### config.mk
export PLATFORM = ihp-sg13g2
export DESIGN_NAME = operand_entry_flat
export DESIGN_NICKNAME = d
export VERILOG_FILES = /design/src/rtl/operand_entry_if.sv /design/src/rtl/operand_entry.sv /design/src/flat_wrapper.sv
export SDC_FILE = /design/constraint.sdc
export NUM_CORES = 1
export LEC_CHECK = 0
export BUFFER_PORTS_ARGS = -buffer_cell sg13g2_buf_2
export CAP_MARGIN = 10
export CORE_MARGIN = 25
export CORE_UTILIZATION = 56
export DETAILED_ROUTE_END_ITERATION = 10
export GPL_ROUTABILITY_DRIVEN = 0
export PLACE_DENSITY = 0.95
export SKIP_CTS_REPAIR_TIMING = 1
export SLEW_MARGIN = 20
export SYNTH_ARGS = -nofsm -noshare
export SYNTH_HDL_FRONTEND = slang
export SYNTH_SLANG_ARGS = --single-unit
### constraint.sdc
create_clock -name clk -period 3.5 [get_ports clk]
set_input_delay 0.35 -clock clk [delete_from_list [all_inputs] [get_ports clk]]
set_output_delay 0.35 -clock clk [all_outputs]
set_load 0.05 [all_outputs]
### src/rtl/operand_entry_if.sv
// Keypad-side and consumer-side signals of the operand entry stage.
// The slave modport is the entry block; the master modport is the environment around it.
interface operand_entry_if #(
  parameter int WIDTH = 16
);
  logic             key_valid;
  logic [4:0]       key_code;
  logic             key_ready;
  logic [WIDTH-1:0] x_out;
  logic [WIDTH-1:0] y_out;
  logic             op_valid;
  logic             op_ready;
  logic [WIDTH-1:0] disp_out;
  logic             entering_y;
  logic [2:0]       digit_cnt;
  logic             ovf;

  modport slave (
    input  key_valid, key_code, op_ready,
    output key_ready, x_out, y_out, op_valid, disp_out, entering_y, digit_cnt, ovf
  );

  modport master (
    output key_valid, key_code, op_ready,
    input  key_ready, x_out, y_out, op_valid, disp_out, entering_y, digit_cnt, ovf
  );
endinterface

### src/rtl/operand_entry.sv
// Builds two hex operands from keypad digit codes and offers them as a pair
// through a valid/ready handshake; all outputs are registers or state decodes.
module operand_entry #(
  parameter int WIDTH = 16
) (
  input  logic            clk,
  input  logic            rst_n,
  operand_entry_if.slave  bus
);
  localparam int DIGITS = WIDTH / 4;
  localparam logic [2:0] CNT_MAX   = 3'(DIGITS);
  localparam logic [4:0] KEY_ENTER = 5'h10;
  localparam logic [4:0] KEY_CLEAR = 5'h11;

  typedef enum logic [1:0] {
    S_X     = 2'd0,
    S_Y     = 2'd1,
    S_ISSUE = 2'd2
  } state_t;

  state_t           state_reg, state_next;
  logic [WIDTH-1:0] x_reg, x_next;
  logic [WIDTH-1:0] y_reg, y_next;
  logic [2:0]       cnt_reg, cnt_next;
  logic             ovf_reg, ovf_next;

  logic             key_ready;
  logic             key_fire;
  logic             is_digit;
  logic [WIDTH-1:0] edit_op;
  logic [WIDTH-1:0] edit_shift;

  assign key_ready = (state_reg != S_ISSUE);
  assign key_fire  = bus.key_valid && key_ready;
  assign is_digit  = !bus.key_code[4];
  assign edit_op   = (state_reg == S_X) ? x_reg : y_reg;

  // Nibble-lane shift: the new digit enters the least significant nibble.
  genvar gi;
  generate
    for (gi = 0; gi < DIGITS; gi++) begin : g_nibble
      if (gi == 0) begin : g_low
        assign edit_shift[3:0] = bus.key_code[3:0];
      end else begin : g_up
        assign edit_shift[gi*4 +: 4] = edit_op[(gi-1)*4 +: 4];
      end
    end
  endgenerate

  always_ff @(posedge clk or negedge rst_n) begin
    if (!rst_n) begin
      state_reg <= S_X;
      x_reg     <= '0;
      y_reg     <= '0;
      cnt_reg   <= '0;
      ovf_reg   <= 1'b0;
    end else begin
      state_reg <= state_next;
      x_reg     <= x_next;
      y_reg     <= y_next;
      cnt_reg   <= cnt_next;
      ovf_reg   <= ovf_next;
    end
  end

  always_comb begin
    state_next = state_reg;
    x_next     = x_reg;
    y_next     = y_reg;
    cnt_next   = cnt_reg;
    ovf_next   = ovf_reg;
    case (state_reg)
      S_X, S_Y: begin
        if (key_fire) begin
          if (is_digit) begin
            // A full operand ignores further digits and only flags overflow.
            if (cnt_reg == CNT_MAX) begin
              ovf_next = 1'b1;
            end else begin
              if (state_reg == S_X) begin
                x_next = edit_shift;
              end else begin
                y_next = edit_shift;
              end
              cnt_next = cnt_reg + 3'd1;
            end
          end else if (bus.key_code == KEY_ENTER) begin
            if (state_reg == S_X) begin
              state_next = S_Y;
              cnt_next   = '0;
              y_next     = '0;
            end else begin
              state_next = S_ISSUE;
            end
          end else if (bus.key_code == KEY_CLEAR) begin
            state_next = S_X;
            x_next     = '0;
            y_next     = '0;
            cnt_next   = '0;
            ovf_next   = 1'b0;
          end
        end
      end
      S_ISSUE: begin
        if (bus.op_ready) begin
          state_next = S_X;
          x_next     = '0;
          y_next     = '0;
          cnt_next   = '0;
          ovf_next   = 1'b0;
        end
      end
      default: begin
        state_next = S_X;
      end
    endcase
  end

  assign bus.key_ready  = key_ready;
  assign bus.op_valid   = (state_reg == S_ISSUE);
  assign bus.entering_y = (state_reg == S_Y);
  assign bus.x_out      = x_reg;
  assign bus.y_out      = y_reg;
  assign bus.disp_out   = edit_op;
  assign bus.digit_cnt  = cnt_reg;
  assign bus.ovf        = ovf_reg;
endmodule

### src/flat_wrapper.sv
// flat-port wrapper written by rule: the top's interface ports become plain ports
module operand_entry_flat 
#(
  parameter int WIDTH = 16
)
  (clk, rst_n, bus_key_valid, bus_key_code, bus_op_ready, bus_key_ready, bus_x_out, bus_y_out, bus_op_valid, bus_disp_out, bus_entering_y, bus_digit_cnt, bus_ovf);
  operand_entry_if #(.WIDTH(WIDTH)) bus_i ();
  input  logic clk;
  input  logic rst_n;
  input wire logic [$bits(bus_i.key_valid)-1:0] bus_key_valid;
  input wire logic [$bits(bus_i.key_code)-1:0] bus_key_code;
  input wire logic [$bits(bus_i.op_ready)-1:0] bus_op_ready;
  output wire logic [$bits(bus_i.key_ready)-1:0] bus_key_ready;
  output wire logic [$bits(bus_i.x_out)-1:0] bus_x_out;
  output wire logic [$bits(bus_i.y_out)-1:0] bus_y_out;
  output wire logic [$bits(bus_i.op_valid)-1:0] bus_op_valid;
  output wire logic [$bits(bus_i.disp_out)-1:0] bus_disp_out;
  output wire logic [$bits(bus_i.entering_y)-1:0] bus_entering_y;
  output wire logic [$bits(bus_i.digit_cnt)-1:0] bus_digit_cnt;
  output wire logic [$bits(bus_i.ovf)-1:0] bus_ovf;
  assign bus_i.key_valid = bus_key_valid;
  assign bus_i.key_code = bus_key_code;
  assign bus_i.op_ready = bus_op_ready;
  assign bus_key_ready = bus_i.key_ready;
  assign bus_x_out = bus_i.x_out;
  assign bus_y_out = bus_i.y_out;
  assign bus_op_valid = bus_i.op_valid;
  assign bus_disp_out = bus_i.disp_out;
  assign bus_entering_y = bus_i.entering_y;
  assign bus_digit_cnt = bus_i.digit_cnt;
  assign bus_ovf = bus_i.ovf;
  operand_entry #(.WIDTH(WIDTH)) u_core (.clk(clk), .rst_n(rst_n), .bus(bus_i));
endmodule
## Word-level counts from Yosys, hierarchy flattened

Cells that the tools add are included.

- Bits in registers: 38
- Bits in latches: 0
- RAM bits: 0
- ROM bits: 0
- Output and inout port bits: 55
- Memories: 0

- Add/sub/neg operators: 1
- Multiply operators: 0
- Divide/modulo/power cells: 0
- Order comparisons: 0
- Equal/unequal tests: 18
- Shifts and indexed selects: 0
- Mux-type cells: 38
- Bitwise operators: 0
- Reductions and logical operators: 9

Operator list:

| cell | count |
|---|---|
| two-way mux 16 bit | 14 |
| case mux 16 bit (2 select lines) | 2 |
| two-way mux 3 bit | 7 |
| AND reduction 7 bit | 2 |
| two-way mux 2 bit | 6 |
| AND reduction 6 bit | 2 |
| equality test 5 bit (second input constant) | 2 |
| != test 3 x 2 -> 1 bit (second input constant) | 3 |
| != test 3 bit (second input constant) | 3 |
| two-way mux 1 bit | 6 |
| != test 2 bit (second input constant) | 3 |
| case mux 3 bit (2 select lines) | 1 |
| != test 4 x 2 -> 1 bit (second input constant) | 1 |
| != test 4 x 3 -> 1 bit (second input constant) | 1 |
| case mux 2 bit (2 select lines) | 1 |
| AND reduction 4 bit | 1 |
| adder 3 x 1 -> 3 bit (second input constant) | 1 |
| equality test 3 bit (second input constant) | 1 |
| != test 3 x 1 -> 1 bit (second input constant) | 1 |
| equality test 2 x 1 -> 1 bit (second input constant) | 1 |
| equality test 2 bit (second input constant) | 1 |
| zero test 2 bit | 1 |
| != test 2 x 1 -> 1 bit (second input constant) | 1 |
| case mux 1 bit (2 select lines) | 1 |
| other kinds (3) | 3 |

## Depth between registers and ports, before layout

Gate-level depths: netlist (run 1).

- Depth in word-level cells: 7
- Gate-level depth with buffers: 8

## Least setup slack after synthesis (run 1)

No wires, ideal clock.

- Path kind: flip-flop to flip-flop
- From: reg u_core.state_reg[1]
- To: reg u_core.x_reg[10], in the netlist u_core.bus.x_out[10]
- Setup time: 0.124 ns
- Arrival time: 1.437 ns
- Data required time: 3.376 ns
- Path slack: 1.939 ns
- Cell stages (with the launch flop): 8
- Clock period less this slack: 1.561 ns
- Path through: dfrbpq_1 > buf_16 > nand2b_1 > inv_1 > nor2_2 > buf_1 > and2_1 > mux2_1

- Elaborated cells on any way between the ends: 20
- Those cells by class: eq/ne (9); mux (6); reduce/logical (5)

RTL lines:

| item | line | RTL |
|---|---|---|
| start: declaration | operand_entry.sv:21 | `state_t state_reg, state_next;` |
| start signal: assignment | operand_entry.sv:58 | `state_reg <= state_next;` |
| != test 2 bit | operand_entry.sv:33 | `assign key_ready = (state_reg != S_ISSUE);` |
| net bus_key_ready | flat_wrapper.sv:13 | `output wire logic [$bits(bus_i.key_ready)-1:0] bus_key_ready;` |
| logical AND 1 bit | operand_entry.sv:34 | `assign key_fire = bus.key_valid && key_ready;` |
| != test 2 x 1 -> 1 bit (no line) | - |  |
| AND reduction 7 bit (no line) | - |  |
| end signal: assignment | operand_entry.sv:59 | `x_reg <= x_next;` |
| end: declaration | operand_entry.sv:22 | `logic [WIDTH-1:0] x_reg, x_next;` |

The timed path passes the listed nets, and every way through them passes these cells. The select of a mux whose other input is x is not followed.
A chain may end at the register's enable or synchronous reset.

## Worst setup path in the final report (run 1)

- From: reg u_core.state_reg[0]
- To: out bus_disp_out[5]

- Cells in the longest elaborated chain, start to end: 2

Ends and longest elaborated chain:

| item | line | RTL |
|---|---|---|
| zero test 2 bit | operand_entry.sv:36 | `assign edit_op = (state_reg == S_X) ? x_reg : y_reg;` |
| two-way mux 16 bit | operand_entry.sv:36 |  |
| end: declaration | flat_wrapper.sv:17 | `output wire logic [$bits(bus_i.disp_out)-1:0] bus_disp_out;` |

Every way passes these cells.

==> flow_metrics.tcl, run 1 <==
set metrics [dict create \
    drt_wl_total_mm 7.086 \
    syn_inst 158 \
    cpPeakStageDelay_ns 0.25 \
    setup_viol 0 \
    synthTopCellsByArea "dfrbpq_1 (52%), mux2_1 (26%), and2_1 (3.8%)" \
    ant_nets 0 \
    cp-end-kind "output pin" \
    crit_fanout 8 \
    cts_buffers 9 \
    fanout_violations 0 \
    rsz0062_at_grt "no" \
    grt_usage_pct 5.729 \
    p_sw_uw 460.6 \
    syn_nets 167 \
    tapCellCount 0 \
    synthFlopType "dfrbpq_1" \
    total_power_uw 1443 \
    cp.required_ns 3.15 \
    clk_latency_ns 0.22 \
    max-vdd-ir-drop_mv 1.392 \
    ys_seq_area_share_pct 51.74 \
    grt_pass1_vias 1518 \
    cellLeakagePower_uw 0.1450 \
    grt.overflow.total 0 \
    synth_area_mm2 0.003598 \
    stdcell_count 238 \
    powerDensity_mw_per_mm2 343.5 \
    period_needed_ns 1.613 \
    finalSetupTns_ns 0 \
    core_area_mm2 0.006024 \
    start_kind "register" \
    holdPathStages 2 \
    path_delay_family "buffers and inverters" \
    clock_sinks 38 \
    path_clk_slew_ns 0.04 \
    first_pass_iters 6 \
    setup_slack_ns 1.887 \
    max_freq_ghz 0.6199 \
    yosysTopAreaCell "dfrbpq_1" \
    power_frac_seq_pct 52.0 \
    portBuffers 63 \
    critical_path_buf_inv_count 2 \
    worst-setup-path-type "reg2out" \
    grt_pass1_wl_mm 10.85 \
    drt_first_iter_violations 87 \
    cts_tree "built" \
    vias_per_cell 5.954 \
    h-tree-depth 3 \
    cts_buffer_depth 2 \
    fin_hold_ws_ns 0.2893 \
    die_w_um 130.2 \
    outcome "complete, no violations" \
    final_nets 247 \
    crit_cells 4 \
    syn_to_final_growth_pct 16.79 \
    rows 20 \
    comb_power_share_pct 34.9 \
    post_route_cells_drive_above_1_share_pct 33.19 \
    rr_worst_depth 6 \
    clkPwrFrac_pct 13.0 \
    intPower_uw 982.5 \
    post_drt_wl_per_cell_um 29.77 \
    finClkSkew_ns 0.003895 \
    fin_crit_sh_pct 46.09 \
    vias 1417 \
    place_ws_ns 1.864 \
    worstMarginPinSlew_ns 0.2816 \
    dieArea_mm2 0.01694 \
    drc 0 \
    placed_cells 227 \
    yosysMostFrequentCell "mux2_1" \
    ios 64 \
    worstHoldPathType "in2reg" \
    synth_cell_type_count 29 \
    maxSlewViolCount 0 \
    relSlewSlack_pct 88.77 \
    avgSynthCellArea_um2 22.77 \
    hold_viol_final 0 \
    start_util_pct 59.73 \
    antenna_found_initial 0 \
    synth_commonest_cells "mux2_1 (51), dfrbpq_1 (38), and2_1 (15)" \
    max_cap_violations 0 \
    worstPathArrival_ns 1.26 \
    root_buffer "buf_4" \
    p_sw_share_pct 31.91 \
    die_h_um 130.2 \
    ys_warn_count 1 \
    synth-seq-cells 38 \
    hpwlAfterDp_mm 5.754 \
    n_antenna_cell 0 \
    grt_max_degree 9 \
    crit_chain "nor2_2 > buf_1 > mux2_1 > buf_2" \
    worst_path_max_delay_cell "dfrbpq_1" \
    synth_top_area_share_pct 51.74 \
]
through the flow:
stage | area, um2 | util (%)
6_report | 4202 | 69.76
5_1_grt | 4202 | 69.76
4_1_cts | 4202 | 69.76
3_5_place_dp | 4061 | 67.41
3_3_place_gp | 4061 | 67.41
2_1_floorplan | 3598 | -
cell type report:
class	instances	area, um2
Multi-Input combinational cell	107	1497
Clock buffer	9	130.6
Sequential cell	38	1862
Inverter	4	21.77
Clock inverter	2	10.89
Timing Repair Buffer	78	680.4
Fill cell	266	1822
kinds of logic after synthesis:
family                 count (synthesis)  share of synthesized area [%]
and+or+nand+nor                       51                          14.37
buffers and inverters                 13                          6.657
DFF                                   38                          51.74
AOI/OAI and AO/OA                      5                          1.512
muxes                                 51                          25.72
layer usage:
metal | track usage, % | up-vias | wire length [um]
Metal5 | 0 | - | 0
Metal4 | 0 | 0 | 160
Metal2 | 14.13 | 647 | 3541
Metal1 | - | 753 | -
Metal3 | 9.316 | 17 | 3384
power by group through the flow:
stage / clock, uW / combinational, uW / sequential, uW
after floorplan: 0 / 253 / 880
after CTS: 192 / 511 / 751
after global placement: 0 / 504 / 756
after global routing: 211 / 532 / 760
final: 188 / 504 / 751
after detailed placement: 0 / 510 / 758
final timing paths:
| kind | endpoint | startpoint | slack [ns] |
|---|---|---|---|
| worst min-delay path | u_core.state_reg[1] | bus_op_ready | 0.29 |
| max in group asynchronous | u_core.bus.x_out[2] | rst_n | 2.66 |
| min in group asynchronous | u_core.bus.x_out[0] | rst_n | 0.33 |
| worst min register to register | u_core.bus.ovf | u_core.bus.ovf | 0.32 |
| worst max register to register | u_core.bus.x_out[12] | u_core.state_reg[1] | 1.95 |
| worst max-delay path | bus_disp_out[5] | u_core.state_reg[0] | 1.89 |
layout by cell type, fill, tap and decap left out, types with 2 or more instances in the layout:
| cell type | count |
|---|---|
| a21o_1 | 2 |
| and2_1 | 15 |
| and4_1 | 2 |
| and4_2 | 2 |
| buf_1 | 15 |
| buf_2 | 63 |
| buf_4 | 9 |
| dfrbpq_1 | 38 |
| inv_1 | 6 |
| mux2_1 | 51 |
| nand2_1 | 3 |
| nand2b_1 | 2 |
| nand3_1 | 6 |
| nand3b_1 | 2 |
| nand4_1 | 3 |
| nor2_1 | 3 |
| nor2_2 | 2 |
| nor2b_1 | 2 |
| nor3_1 | 2 |
| nor4_1 | 2 |
Power figures use the tool's default switching activity.
==> inputs of run 2 (changes only) <==
- CORE_UTILIZATION: 56 -> 47
- PLACE_DENSITY: 0.95 -> 0.89
- clock period: 3.5 -> 1.4 ns (I/O delays scaled with it)
==> flow_metrics.tcl, run 2 (synthesis gave the netlist of run 1 again) <==
set metrics [dict create \
    outcome "complete, no violations" \
    crit_fanout 8 \
    h-tree-depth 3 \
    post_route_cells_drive_above_1_share_pct 35.25 \
    vias 1459 \
    endpoint "u_core.bus.x_out[8]" \
    n_antenna_cell 0 \
    cp-startpoint "u_core.state_reg[1]" \
    rr_startpoint "u_core.state_reg[1]" \
    root_buffer "buf_4" \
    fin_crit_sh_pct 91.64 \
    mostFrequentLayoutCells "buf_2 (67), mux2_1 (51), dfrbpq_1 (38), and2_1 (15), buf_1 (15)" \
    worst_path_max_delay_cell "dfrbpq_1" \
    max_freq_ghz 0.7794 \
    post_drt_wl_per_cell_um 30.31 \
    path_delay_family "buffers and inverters" \
    clock_sinks 38 \
    wl_metal3_mm 3.760 \
    relSlewSlack_pct 91.21 \
    total_power_uw 3634 \
    maxSlewViolCount 0 \
    metal4_length_um 67 \
    grt_pass1_vias 1554 \
    regToRegSetupSlack_ns 0.12 \
    cts_buffers 9 \
    grt.overflow.total 0 \
    wl_metal2_mm 3.561 \
    ant_nets 0 \
    path_clk_slew_ns 0.04 \
    clk_latency_ns 0.22 \
    die_w_um 137.5 \
    final_nets 253 \
    cts_tree "built" \
    dieArea_mm2 0.01890 \
    grt_pass1_wl_mm 11.17 \
    final_common_cell "buf_2" \
    rr_worst_depth 6 \
    r2r-end "u_core.bus.x_out[8]" \
    cpPeakStageDelay_ns 0.27 \
    rsz0062_at_grt "no" \
    crit_cells 6 \
    utilization_pct 59.27 \
    worstPathArrival_ns 1.39 \
    die_h_um 137.5 \
    worst-setup-path-type "reg2reg" \
    fanout_violations 0 \
    worstHoldPathType "in2reg" \
    drt_first_iter_violations 50 \
    period_needed_ns 1.283 \
    critical_path_buf_inv_count 2 \
    max_cap_violations 0 \
    first_pass_iters 4 \
    grt_max_degree 9 \
    rows 22 \
    tapCellCount 0 \
    max-vdd-ir-drop_mv 3.044 \
    powerDensity_mw_per_mm2 848.7 \
    crit_chain "nand3b_1 > a22oi_1 > buf_1 > and4_1 > buf_2 > mux2_1" \
    cts_buffer_depth 2 \
    drt_wl_total_mm 7.395 \
    portBuffers 63 \
    antenna_found_initial 0 \
    core_area_mm2 0.007225 \
    cp.required_ns 1.50 \
    finClkSkew_ns 0.004892 \
    vias_per_cell 5.980 \
    cp-end-kind "register" \
    worstMarginPinSlew_ns 0.2205 \
    drc 0 \
    ios 64 \
    grt_usage_pct 5.329 \
    cellLeakagePower_uw 0.2127 \
    start_kind "register" \
    hold_viol_final 0 \
    hpwlAfterDp_mm 5.997 \
    syn_to_final_growth_pct 19.01 \
    setup_viol 0 \
    start_util_pct 49.80 \
]
==> run 2: cell count changes in the layout (fill, tap and decap cells not counted), sizes merged <==
cell | previous run | this run
buf | 87 | 93
==> run 2: worst register-to-register path, delay by kind of cell (launching register included) <==
kind / cells / stage delay [ns]
AOI/OAI and AO/OA: 1 / 0.09
buffers and inverters: 2 / 0.32
DFF: 1 / 0.27
muxes: 1 / 0.19
and+or+nand+nor: 2 / 0.28
==> run 2: worst min-delay path by stage <==
stage                 start             endpoint  slack [ns]  depth (start not counted)
2_1_floorplan  bus_op_ready  u_core.state_reg[1]        0.22                          1
3_3_place_gp   bus_op_ready  u_core.state_reg[1]        0.29                          2
3_5_place_dp   bus_op_ready  u_core.state_reg[1]        0.30                          2
4_1_cts        bus_op_ready  u_core.state_reg[1]        0.06                          2
5_1_grt        bus_op_ready  u_core.state_reg[1]        0.04                          2
6_report       bus_op_ready  u_core.state_reg[1]        0.07                          2
==> run 2: where the power goes <==
| group | internal (uW) | switching (uW) | total (uW) |
|---|---|---|---|
| Clock | 239 | 232 | 471 |
| Sequential | 1760 | 117 | 1880 |
| Combinational | 477 | 808 | 1280 |
==> run 2: layout make-up <==
| type | instances | area [um2] |
|---|---|---|
| fillers | 373 | 2943 |
| flip-flops and latches | 38 | 1862 |
| multi-input cells | 107 | 1497 |
| repair buffers | 84 | 754.8 |
| clock buffers | 9 | 130.6 |
| inverters | 4 | 27.22 |
| clock inverters | 2 | 10.89 |
==> run 2: layer usage <==
layer	share of wire (%)	vias to the layer above	global-route usage, %
Metal1	-	762	-
Metal3	51	24	9.534
Metal5	0.068	-	0
Metal4	0.91	2	0
Metal2	48	671	12.01
==> run 2: per-stage QoR <==
| stage | cells | TNS [ns] | setup slack (ns) | area, um2 | hold WS (ns) |
|---|---|---|---|---|---|
| floorplan | 158 | 0 | 0.06093 | 3603 | 0.2216 |
| global placement | 232 | 0 | 0.1517 | 4126 | 0.2943 |
| detailed placement | 232 | 0 | 0.1485 | 4126 | 0.2995 |
| CTS | 243 | -0.3734 | -0.05530 | 4267 | 0.05550 |
| global route | 244 | 0 | 0.03989 | 4282 | 0.04271 |
| finish | 244 | 0 | 0.1170 | 4282 | 0.06576 |
